The PDK used here is ASAP7 with modified .lib files: the timing, capacitance and power values were changed, while the .lef, .gds and wire RC files are unchanged. All results below are for the modified .lib, and differ from what the original PDK gives.

<file path="config.mk">
export PLATFORM = asap7
export DESIGN_NAME = alu_control
export DESIGN_NICKNAME = d
export VERILOG_FILES = /design/src/rtl/alu_control.sv
export SDC_FILE = /design/constraint.sdc
export NUM_CORES = 1
export LEC_CHECK = 0
export BC_NLDM_LIB_FILES = /design/modified/asap7sc7p5t_AO_RVT_FF_nldm_211120.lib /design/modified/asap7sc7p5t_INVBUF_RVT_FF_nldm_220122.lib /design/modified/asap7sc7p5t_OA_RVT_FF_nldm_211120.lib /design/modified/asap7sc7p5t_SIMPLE_RVT_FF_nldm_211120.lib /design/modified/asap7sc7p5t_SEQ_RVT_FF_nldm_220123.lib
export CELL_PAD_IN_SITES_DETAIL_PLACEMENT = 0
export CELL_PAD_IN_SITES_GLOBAL_PLACEMENT = 2
export CORE_AREA = 0.8 0.8 4.9 5.1
export CORNER = BC
export CTS_CLUSTER_SIZE = 25
export DETAILED_ROUTE_END_ITERATION = 7
export DIE_AREA = 0 0 5.7 5.9
export DONT_BUFFER_PORTS = 1
export GPL_TIMING_DRIVEN = 0
export PLACE_DENSITY_LB_ADDON = 0.1
export SKIP_LAST_GASP = 1
export SLEW_MARGIN = 20
export SYNTH_ARGS = -nofsm -noshare
export SYNTH_HDL_FRONTEND = slang
export SYNTH_SLANG_ARGS = --single-unit
</file>
<file path="constraint.sdc">
# times in ps, capacitances in fF
create_clock -name clk -period 86 [get_ports clk]
set_input_delay 17.2 -clock clk [delete_from_list [all_inputs] [get_ports clk]]
set_output_delay 17.2 -clock clk [all_outputs]
set_load 1 [all_outputs]
</file>
<file path="src/rtl/alu_control.sv">
// Registered MIPS ALU operation decoder: ALUOp + funct -> ALUCtl with an illegal flag.
// Define ALUCTL_SHIFT_EN to decode the SLL/SRL/SRA funct codes; otherwise they are illegal.
module alu_control (
  input  logic       clk,
  input  logic       rst,
  input  logic [1:0] ALUOp,
  input  logic [5:0] funct,
  output logic [3:0] ALUCtl,
  output logic       illegal
);

  localparam logic [3:0] CtlAnd  = 4'b0000;
  localparam logic [3:0] CtlOr   = 4'b0001;
  localparam logic [3:0] CtlAdd  = 4'b0010;
  localparam logic [3:0] CtlXor  = 4'b0011;
  localparam logic [3:0] CtlSub  = 4'b0110;
  localparam logic [3:0] CtlSlt  = 4'b0111;
  localparam logic [3:0] CtlNor  = 4'b1100;
  localparam logic [3:0] CtlSltu = 4'b1111;
`ifdef ALUCTL_SHIFT_EN
  localparam logic [3:0] CtlSll  = 4'b1000;
  localparam logic [3:0] CtlSrl  = 4'b1001;
  localparam logic [3:0] CtlSra  = 4'b1010;
`endif

  logic [3:0] w_ctl;
  logic       w_illegal;
  logic [3:0] r_ctl;
  logic       r_illegal;

  // Unsupported combinations fall back to ADD so the ALU still sees a benign op.
  always_comb begin
    w_ctl     = CtlAdd;
    w_illegal = 1'b0;
    unique case (ALUOp)
      2'b00: w_ctl = CtlAdd;
      2'b01: w_ctl = CtlSub;
      2'b10: begin
        case (funct)
          6'b100000, 6'b100001: w_ctl = CtlAdd;
          6'b100010, 6'b100011: w_ctl = CtlSub;
          6'b100100:            w_ctl = CtlAnd;
          6'b100101:            w_ctl = CtlOr;
          6'b100110:            w_ctl = CtlXor;
          6'b100111:            w_ctl = CtlNor;
          6'b101010:            w_ctl = CtlSlt;
          6'b101011:            w_ctl = CtlSltu;
`ifdef ALUCTL_SHIFT_EN
          6'b000000:            w_ctl = CtlSll;
          6'b000010:            w_ctl = CtlSrl;
          6'b000011:            w_ctl = CtlSra;
`endif
          default: begin
            w_ctl     = CtlAdd;
            w_illegal = 1'b1;
          end
        endcase
      end
      default: begin
        w_ctl     = CtlAdd;
        w_illegal = 1'b1;
      end
    endcase
  end

  always_ff @(posedge clk) begin
    if (rst) begin
      r_ctl     <= CtlAdd;
      r_illegal <= 1'b0;
    end else begin
      r_ctl     <= w_ctl;
      r_illegal <= w_illegal;
    end
  end

  assign ALUCtl  = r_ctl;
  assign illegal = r_illegal;

endmodule

</file>
<file path="asap7_excerpts/config.mk">
# From asap7/config.mk (excerpt)
# The design's config.mk overrides what is set with ?=.
export DONT_USE_CELLS          = *x1p*_ASAP7* *xp*_ASAP7*
export DONT_USE_CELLS          += SDF* ICG*
export IO_PLACER_H             ?= M4
export IO_PLACER_V             ?= M5
export PLACE_DENSITY ?= 0.60
export MIN_ROUTING_LAYER       ?= M2
export MIN_CLK_ROUTING_LAYER   ?= M4
export MAX_ROUTING_LAYER       ?= M7
</file>
<file path="asap7_excerpts/tech.lef">
# From asap7/lef/asap7_tech_1x_201209.lef (excerpt)
LAYER M1
  TYPE ROUTING ;
  DIRECTION VERTICAL ;
  PITCH 0.036 ;
  WIDTH 0.018 ;
END M1
LAYER M2
  TYPE ROUTING ;
  DIRECTION HORIZONTAL ;
  WIDTH 0.018 ;
  PITCH 0.045 0.036 ;
END M2
LAYER M3
  TYPE ROUTING ;
  DIRECTION VERTICAL ;
  PITCH 0.036 ;
  WIDTH 0.018 ;
END M3
LAYER M4
  TYPE ROUTING ;
  DIRECTION HORIZONTAL ;
  PITCH 0.048 ;
  WIDTH 0.024 ;
END M4
LAYER M5
  TYPE ROUTING ;
  DIRECTION VERTICAL ;
  PITCH 0.048 ;
  WIDTH 0.024 ;
END M5
LAYER M6
  TYPE ROUTING ;
  DIRECTION HORIZONTAL ;
  PITCH 0.064 ;
  WIDTH 0.032 ;
END M6
LAYER M7
  TYPE ROUTING ;
  DIRECTION VERTICAL ;
  PITCH 0.064 ;
  WIDTH 0.032 ;
  TYPE ROUTING ;
  DIRECTION VERTICAL ;
END M7
# From asap7/lef/asap7sc7p5t_28_R_1x_220121a.lef (excerpt)
SITE asap7sc7p5t
  CLASS CORE ;
  SIZE 0.054 BY 0.270 ;
END asap7sc7p5t
</file>
<file path="asap7_excerpts/setRC.tcl">
# From asap7/setRC.tcl (excerpt)
# Resistance in kohm and capacitance in fF, per um of wire. Final timing uses extracted values instead.
set_layer_rc -layer M2 -resistance 4.62311E-02 -capacitance 1.84542E-01
set_layer_rc -layer M3 -resistance 3.63251E-02 -capacitance 1.53955E-01
set_layer_rc -layer M4 -resistance 2.03083E-02 -capacitance 1.89434E-01
set_layer_rc -layer M5 -resistance 1.93005E-02 -capacitance 1.71593E-01
set_layer_rc -layer M6 -resistance 1.18619E-02 -capacitance 1.76146E-01
set_layer_rc -layer M7 -resistance 1.25311E-02 -capacitance 1.47030E-01
set_wire_rc -signal -resistance 3.23151E-02 -capacitance 1.73323E-01
set_wire_rc -clock -resistance 5.13971E-02 -capacitance 1.44549E-01
</file>
<file path="asap7_excerpts/modified/cells.lib">
/* Modified .lib (not the original ASAP7 values) */
/* Excerpt of the modified library that the flow read. Cells: for some kinds of gate, the type with
   the most instances after synthesis. Some cells of the worst setup path after synthesis are
   included. Some of that path's arcs have their delay table, with only the index points near the
   path's slews and loads. Further tables are examples, with their first few index points only.
   Units and nominal conditions, the same in each file, are given once. Everything else is left out.
   */
/* /design/modified/asap7sc7p5t_INVBUF_RVT_FF_nldm_220122.lib (modified) */
library (asap7sc7p5t_INVBUF_RVT_FF_nldm_211120) {
  delay_model : table_lookup;
  capacitive_load_unit (1,ff);
  leakage_power_unit : "1pW";
  time_unit : "1ps";
  voltage_unit : "1V";
  nom_voltage : 0.77;
  lu_table_template (delay_template_7x7_x1) {
    variable_1 : input_net_transition;
    variable_2 : total_output_net_capacitance;
  }
  power_lut_template (power_template_7x7_x1) {
    variable_1 : input_transition_time;
    variable_2 : total_output_net_capacitance;
  }
  cell (INVx1_ASAP7_75t_R) {
    area : 0.04374;
    leakage_power () {
      value : 62.6231;
    }
    pin (Y) {
      direction : output;
      function : "!A";
      internal_power () {
        related_pin : "A";
        rise_power (power_template_7x7_x1) {
          index_1 ("5, 10");
          index_2 ("0.72, 1.44");
          values ( \
            "0.145186, 0.149528", \
            "0.139789, 0.142403" \
          );
        }
      }
    }
    pin (A) {
      direction : input;
      capacitance : 0.799948;
    }
  }
  cell (INVx3_ASAP7_75t_R) {
    area : 0.0729;
    pin (Y) {
      direction : output;
      function : "!A";
      timing () {
        related_pin : "A";
        timing_sense : negative_unate;
        timing_type : combinational;
        cell_rise (delay_template_7x7_x1) {
          index_1 ("5, 10, 20");
          index_2 ("1.44, 2.88, 5.76");
          values ( \
            "2.86066, 3.72971, 5.43769", \
            "3.64573, 4.78098, 6.56921", \
            "4.76702, 6.25068, 8.59643" \
          );
        }
      }
    }
    pin (A) {
      direction : input;
      capacitance : 2.29256;
    }
  }
}
/* /design/modified/asap7sc7p5t_OA_RVT_FF_nldm_211120.lib (modified) */
library (asap7sc7p5t_OA_RVT_FF_nldm_211120) {
  lu_table_template (delay_template_7x7_x1) {
    variable_1 : input_net_transition;
    variable_2 : total_output_net_capacitance;
  }
  cell (OA211x2_ASAP7_75t_R) {
    area : 0.11664;
    leakage_power () {
      value : 151.621;
    }
    pin (Y) {
      direction : output;
      function : "(A1 * B * C) + (A2 * B * C)";
      timing () {
        related_pin : "A1";
        timing_sense : positive_unate;
        timing_type : combinational;
        cell_rise (delay_template_7x7_x1) {
          index_1 ("10, 20");
          index_2 ("1.44, 2.88");
          values ( \
            "24.1033, 27.3383", \
            "27.274, 30.5876" \
          );
        }
      }
    }
    pin (A1) {
      direction : input;
      capacitance : 0.595283;
    }
    pin (A2) {
      direction : input;
      capacitance : 0.627461;
    }
    pin (B) {
      direction : input;
      capacitance : 0.480719;
    }
    pin (C) {
      direction : input;
      capacitance : 0.491987;
    }
  }
  cell (OA21x2_ASAP7_75t_R) {
    area : 0.10206;
    pin (Y) {
      direction : output;
      function : "(A1 * B) + (A2 * B)";
      timing () {
        related_pin : "A2";
        timing_sense : positive_unate;
        timing_type : combinational;
        cell_rise (delay_template_7x7_x1) {
          index_1 ("5, 10");
          index_2 ("1.44, 2.88");
          values ( \
            "17.6486, 20.5943", \
            "19.2474, 22.1927" \
          );
        }
      }
    }
    pin (A1) {
      direction : input;
      capacitance : 0.680193;
    }
    pin (A2) {
      direction : input;
      capacitance : 0.713339;
    }
    pin (B) {
      direction : input;
      capacitance : 0.699953;
    }
  }
}
/* /design/modified/asap7sc7p5t_SIMPLE_RVT_FF_nldm_211120.lib (modified) */
library (asap7sc7p5t_SIMPLE_RVT_FF_nldm_250407) {
  lu_table_template (delay_template_7x7) {
    variable_1 : input_net_transition;
    variable_2 : total_output_net_capacitance;
  }
  power_lut_template (power_template_7x7) {
    variable_1 : input_transition_time;
    variable_2 : total_output_net_capacitance;
  }
  cell (AND2x2_ASAP7_75t_R) {
    area : 0.08748;
    cell_leakage_power : 95.959;
    leakage_power () {
      value : 95.959;
    }
    pin (Y) {
      direction : output;
      function : "(A * B)";
    }
    pin (A) {
      direction : input;
      capacitance : 0.661667;
    }
    pin (B) {
      direction : input;
      capacitance : 0.675103;
    }
  }
  cell (AND4x1_ASAP7_75t_R) {
    area : 0.10206;
    pin (Y) {
      direction : output;
      function : "(A * B * C * D)";
      timing () {
        related_pin : "B";
        timing_sense : positive_unate;
        timing_type : combinational;
        cell_rise (delay_template_7x7) {
          index_1 ("5, 10");
          index_2 ("0.72, 1.44");
          values ( \
            "23.5887, 26.9448", \
            "24.6478, 27.9954" \
          );
        }
      }
    }
    pin (A) {
      direction : input;
      capacitance : 0.76938;
    }
    pin (B) {
      direction : input;
      capacitance : 0.718215;
    }
    pin (C) {
      direction : input;
      capacitance : 0.71617;
    }
    pin (D) {
      direction : input;
      capacitance : 0.737166;
    }
  }
  cell (NOR2x1_ASAP7_75t_R) {
    area : 0.08748;
    cell_leakage_power : 54.5888;
    leakage_power () {
      value : 54.5888;
    }
    pin (Y) {
      direction : output;
      function : "(!A * !B)";
      timing () {
        related_pin : "A";
        timing_sense : negative_unate;
        timing_type : combinational;
        cell_rise (delay_template_7x7) {
          index_1 ("5, 10, 20");
          index_2 ("0.72, 1.44");
          values ( \
            "5.28561, 6.75721", \
            "6.23502, 7.75359", \
            "7.45817, 9.26872" \
          );
        }
      }
    }
    pin (A) {
      direction : input;
      capacitance : 1.14391;
    }
    pin (B) {
      direction : input;
      capacitance : 1.1594;
    }
  }
  cell (OR5x1_ASAP7_75t_R) {
    area : 0.11664;
    cell_leakage_power : 123.424;
    leakage_power () {
      value : 123.424;
    }
    pin (Y) {
      direction : output;
      function : "(A) + (B) + (C) + (D) + (E)";
      timing () {
        related_pin : "A";
        timing_sense : positive_unate;
        timing_type : combinational;
        cell_rise (delay_template_7x7) {
          index_1 ("5, 10, 20");
          index_2 ("0.72, 1.44");
          values ( \
            "8.49514, 10.0129", \
            "9.57161, 11.0892", \
            "11.3523, 12.8862" \
          );
        }
      }
    }
    pin (A) {
      direction : input;
      capacitance : 0.618401;
    }
    pin (B) {
      direction : input;
      capacitance : 0.569501;
    }
    pin (C) {
      direction : input;
      capacitance : 0.567317;
    }
    pin (D) {
      direction : input;
      capacitance : 0.567759;
    }
    pin (E) {
      direction : input;
      capacitance : 0.612197;
    }
  }
  cell (XOR2x2_ASAP7_75t_R) {
    area : 0.16038;
    cell_leakage_power : 236.58;
    leakage_power () {
      value : 236.58;
    }
    pin (Y) {
      direction : output;
      function : "(A * !B) + (!A * B)";
      timing () {
        related_pin : "A";
        timing_sense : non_unate;
        timing_type : combinational;
        cell_rise (delay_template_7x7) {
          index_1 ("5, 10, 20");
          index_2 ("1.44, 2.88, 5.76");
          values ( \
            "23.7056, 26.3587, 30.875", \
            "25.2114, 27.8687, 32.3841", \
            "27.8302, 30.4898, 35.008" \
          );
        }
      }
      internal_power () {
        related_pin : "B";
        rise_power (power_template_7x7) {
          index_1 ("5, 10");
          index_2 ("1.44, 2.88, 5.76");
          values ( \
            "1.06329, 1.07439, 1.09271", \
            "1.05322, 1.06657, 1.08107" \
          );
        }
      }
    }
    pin (A) {
      direction : input;
      capacitance : 1.33441;
    }
    pin (B) {
      direction : input;
      capacitance : 1.44953;
    }
  }
}
/* /design/modified/asap7sc7p5t_SEQ_RVT_FF_nldm_220123.lib (modified) */
library (asap7sc7p5t_SEQ_RVT_FF_nldm_220123) {
  lu_table_template (delay_template_7x7) {
    variable_1 : input_net_transition;
    variable_2 : total_output_net_capacitance;
  }
  power_lut_template (passive_power_template_7x1) {
    variable_1 : input_transition_time;
  }
  cell (DFFHQNx1_ASAP7_75t_R) {
    area : 0.2916;
    leakage_power () {
      value : 146.177;
    }
    pin (QN) {
      direction : output;
      function : "IQN";
      timing () {
        related_pin : "CLK";
        timing_sense : non_unate;
        timing_type : rising_edge;
        cell_rise (delay_template_7x7) {
          index_1 ("5, 10, 20");
          index_2 ("0.72, 1.44, 2.88");
          values ( \
            "27.0039, 29.669, 34.0263", \
            "28.2622, 30.8954, 35.2578", \
            "30.3134, 32.98, 37.3366" \
          );
        }
      }
    }
    pin (CLK) {
      direction : input;
      capacitance : 0.715154;
      internal_power () {
        when : "(!D * !QN)";
        fall_power (passive_power_template_7x1) {
          index_1 ("5, 10");
          values ( \
            "0.437963, 0.434428" \
          );
        }
      }
    }
    pin (D) {
      direction : input;
      capacitance : 0.851249;
    }
    ff (IQN,IQNN) {
      clocked_on : "CLK";
      next_state : "!D";
    }
  }
}
</file>
# results with the modified .lib
## Word level (Yosys, flattened, before mapping)

Index checks and enable logic that the tools add are counted.

| storage, ports and cells | value |
|---|---|
| flip-flop bits (word level) | 5 |
| bits of input ports | 10 |
| output and inout bits | 5 |
| logic and storage cells | 22 |

| cells by class | value |
|---|---|
| eq/ne operators | 12 |
| mux-type cells | 4 |
| reduce and logical (&&, ||, !) cells | 4 |

Operator list:

| kind | count |
|---|---|
| equality test 6 bit, second input constant | 10 |
| case mux 4 bit (7 select lines) | 1 |
| OR reduction 10 bit | 1 |
| case mux 4 bit (2 select lines) | 1 |
| OR reduction 2 bit | 2 |
| equality test 2 x 1 -> 1 bit, second input constant | 1 |
| equality test 2 bit, second input constant | 1 |
| logical NOT 2 bit | 1 |
| case mux 1 bit (2 select lines) | 1 |
| two-way mux 1 bit | 1 |

## Logic depth before layout (Yosys ltp)

| depth | value |
|---|---|
| depth in word-level cells | 4 |
| gate-level depth with buffers | 4 |
| depth with buffers taken out | 4 |

## Worst setup path after synthesis

No wires, ideal clock.

| path | value |
|---|---|
| kind | in2reg |
| from | in funct[3] |
| to | reg r_ctl[2] (netlist: ALUCtl[2]) |
| setup time | 12.2 ps |
| arrival | 83.3 ps |
| data required time | 73.8 ps |
| setup slack | -9.5 ps |
| cell stages on the path | 4 |
| path buffers | 0 |
| cells stage by stage | INVx3 AND4x1 OA211x2 OA21x2 |

| between the ends | value |
|---|---|
| longest elaborated chain between the ends | 4 |
| elaborated cells on any way between the ends | 11 |
| those cells by class | eq/ne: 8; mux: 2; reduce/logical: 1 |

RTL lines:

| what | RTL line | source |
|---|---|---|
| start, declared | 7 | `input logic [5:0] funct,` |
| equality test 6 bit | 39 | `case (funct)` |
| OR reduction 2 bit | n/a |  |
| case mux 4 bit (7 select lines) * | 39 |  |
| case mux 4 bit (2 select lines) * | 35 | `unique case (ALUOp)` |
| end signal, assigned | 68 | `r_ctl <= CtlAdd;` |
| end signal, assigned | 71 | `r_ctl <= w_ctl;` |
| end, declared | 28 | `logic [3:0] r_ctl;` |

Every way passes the cells marked *; elsewhere a longest branch is shown, timed or not.
A chain may end at the register's enable or synchronous reset.

## Worst setup path after layout

| path | value |
|---|---|
| from | in funct[5] |
| to | reg r_ctl[3] (netlist: ALUCtl[3]) |

Same word-level chain as after synthesis.

## Cells and area after synthesis, for the excerpt's cell types

Instances and area:

| cell type | count | area (µm²) |
|---|---|---|
| INVx1 | 9 | 0.394 |
| DFFHQNx1 | 5 | 1.458 |
| AND2x2 | 3 | 0.262 |
| NOR2x1 | 3 | 0.262 |
| XOR2x2 | 2 | 0.321 |
| OA211x2 | 2 | 0.233 |
| AND4x1 | 2 | 0.204 |
| OA21x2 | 2 | 0.204 |
| OR5x1 | 1 | 0.117 |
| INVx3 | 1 | 0.073 |
| types not in the excerpt (4) | 5 | 0.452 |
| all cells | 35 | 3.980 |

## Slew, load and delay along the worst setup path after synthesis

No wires, ideal clock.

| start of the path | value |
|---|---|
| kind | in2reg |
| arrival at the input port | 17.2 ps |

Arc by arc:

| cell type | pins | edges | input transition (ps) | load (fF) | cell delay (ps) |
|---|---|---|---|---|---|
| INVx3 | A -> Y | fall -> rise | 0.0 | 2.80 | 2.6 |
| AND4x1 | B -> Y | rise -> rise | 4.0 | 0.59 | 22.8 |
| OA211x2 | A1 -> Y | rise -> rise | 11.1 | 0.71 | 22.8 |
| OA21x2 | A2 -> Y | rise -> rise | 9.3 | 0.85 | 17.8 |

| end of the path | value |
|---|---|
| arrival | 83.3 ps |
| data required time | 73.8 ps |
| setup slack | -9.5 ps |

# results with the modified .lib
==> impl_metrics.ini <==
[run_status]
status = complete, no violations

[place]
io_buffers = 0
finalWeightedCongestion = 0.460
dpl_cell_area_um2 = 4.87
place_inst = 65
dp_hpwl_um = 61.9

[cts]
ctsHoldBuffers = 2
htree_levels = 1
cts_buffers = 3
cts.clk_slew.worst_paths_ps = 8
cts_tree = built
clk_path_buf_depth = 2
cts.sinks = 5
cts_resized = 0
clockRootBuffer = BUFx2
cts_setup_buffers = 0

[cells_and_area]
postLayoutCellArea_um2 = 5.34
fillerInstances = 105
nets = 52
multiInputGateArea_um2 = 2.00
layout.cells.most_common = INVx1
diodes = 0
syn_to_final_growth_pct = 34.1
drive_gt1_frac = 0.415
seq_area_um2 = 1.46
final_cell_mix = INVx1, DFFHQNx1, BUFx2
stdcell_count = 71

[power_and_ir_drop]
switchingPower_mw = 0.0549
swShare = 0.288
power_density_mw_per_mm2 = 35700
irDropWorstVdd_v = 0.00525
comb_power_share = 0.117
intPower_mw = 0.136
p_leak_nw = 3.92
p_clk_frac = 0.595
seqPwrFrac = 0.288
fin_total_pwr_mw = 0.190

[global_routing]
grt_max_degree = 7
grt_usage = 0.0302
grt-ovfl-total = 0
grt_pass1_wl_um = 115
grt_pass1_vias = 301

[sta]
timing.final.hold_violations = 0
final.setup.tns_ps = 0
slew_viol_final = 0
timing.fmax_mhz = 13400
finalCritPeriodShare = 0.865
min_period_ps = 74.4
setup_violations = 0
slew_headroom = 0.960
rsz0062_at_grt = false
worst_slew_pin_slew_ps = 12.9

[yosys]
synth_area_per_cell_um2 = 0.114
syn_area_um2 = 3.98
ys_seq_area_frac = 0.366
ys_ff_latch = 5
synth_cell_types = 14
synth_nets = 45
syn_inst = 35
ys_warn_count = 1

[setup_path]
end_kind = flip-flop
arrival_ps = 87
start_kind = input pin
cp.required_ps = 99
cp_max_fo = 2
startpoint = funct[5]
critPathKind = in -> reg

[floorplan]
start_util = 0.243
coreArea_um2 = 16.4
row_count = 15
die_w_um = 5.70
die-area_um2 = 33.6
die_y_um = 5.90
ioPinCount = 15

[routing]
totalWireLength_um = 71
drc = 0
drt_pass1_iterations = 1
drtAntennaViolNets = 0
num_vias = 301
routed_via_density = 4.24
drt_iter0_markers = 0
wire_per_inst_um = 1.00

[job]
drv_cap = 0

[worst_hold_path]
hp-start = rst
holdCritPathClass = in -> reg
[cells in the mapped netlist]
master | number | share of area
INVx3 | 1 | 0.018
AND3x1 | 2 | 0.044
OR5x1 | 1 | 0.029
INVx2 | 1 | 0.015
INVx1 | 9 | 0.099
OA211x2 | 2 | 0.059
AND4x1 | 2 | 0.051
XOR2x2 | 2 | 0.081
OR4x1 | 1 | 0.026
NOR2x1 | 3 | 0.066
DFFHQNx1 | 5 | 0.37
OA21x2 | 2 | 0.051
AND2x2 | 3 | 0.066
OAI21x1 | 1 | 0.029
[worst max-delay path, cell delays in order]
cell and delay (ps):
INVx1 4, OR4x1 20, NOR2x1 8, AND4x1 26, BUFx2 11
[cell families after synthesis]
group / after synthesis / share of synthesized area
flops: 5 / 0.366
compound gates: 5 / 0.139
simple gates: 12 / 0.282
xor+xnor: 2 / 0.0806
buf+inv: 11 / 0.132
[path summary, 6_finish.rpt]
check / cells after the start / to
hold / removal: 2 / ALUCtl[2]
setup / recovery: 5 / ALUCtl[3]
[flip-flops by register name, indices dropped and copies added (netlist names)]
signal   flops
illegal      1
ALUCtl       4
[metal layers]
metal / wire length (µm) / vias to the layer above / global-route usage
M1: - / 123 / -
M2: 24 / 143 / 0.0463
M3: 27 / 26 / 0.0483
M4: 11 / 9 / 0.0271
M5: 7 / 0 / 0.0315
M6: 0 / 0 / 0
M7: 0 / - / 0
[layout make-up]
type                       count  share of cell area
tap                           30               0.164
timing repair buffer           2              0.0273
multi-input combinational     19               0.374
inverter                      11               0.101
sequential                     5               0.273
clock buffer                   4              0.0601
[stage by stage]
step | worst slack (ps) | hold slack (ps) | util
floorplan | -7.79 | 20.6 | -
global placement | -11.4 | 21.9 | 0.297
detailed placement | -10.4 | 21.8 | 0.297
CTS | 11.5 | 2.73 | 0.325
global route | 10.2 | 2.47 | 0.325
finish | 11.6 | 3.04 | 0.325
[power by group through the flow]
stage / registers [mW] / clock network [mW] / logic, mW
after floorplan: 0.0561 / 0 / 0.0197
after global placement: 0.0561 / 0 / 0.0208
after detailed placement: 0.0561 / 0 / 0.0212
after CTS: 0.0549 / 0.115 / 0.0223
after global routing: 0.0550 / 0.118 / 0.0235
final: 0.0549 / 0.113 / 0.0222
Power figures use the tool's default switching activity.
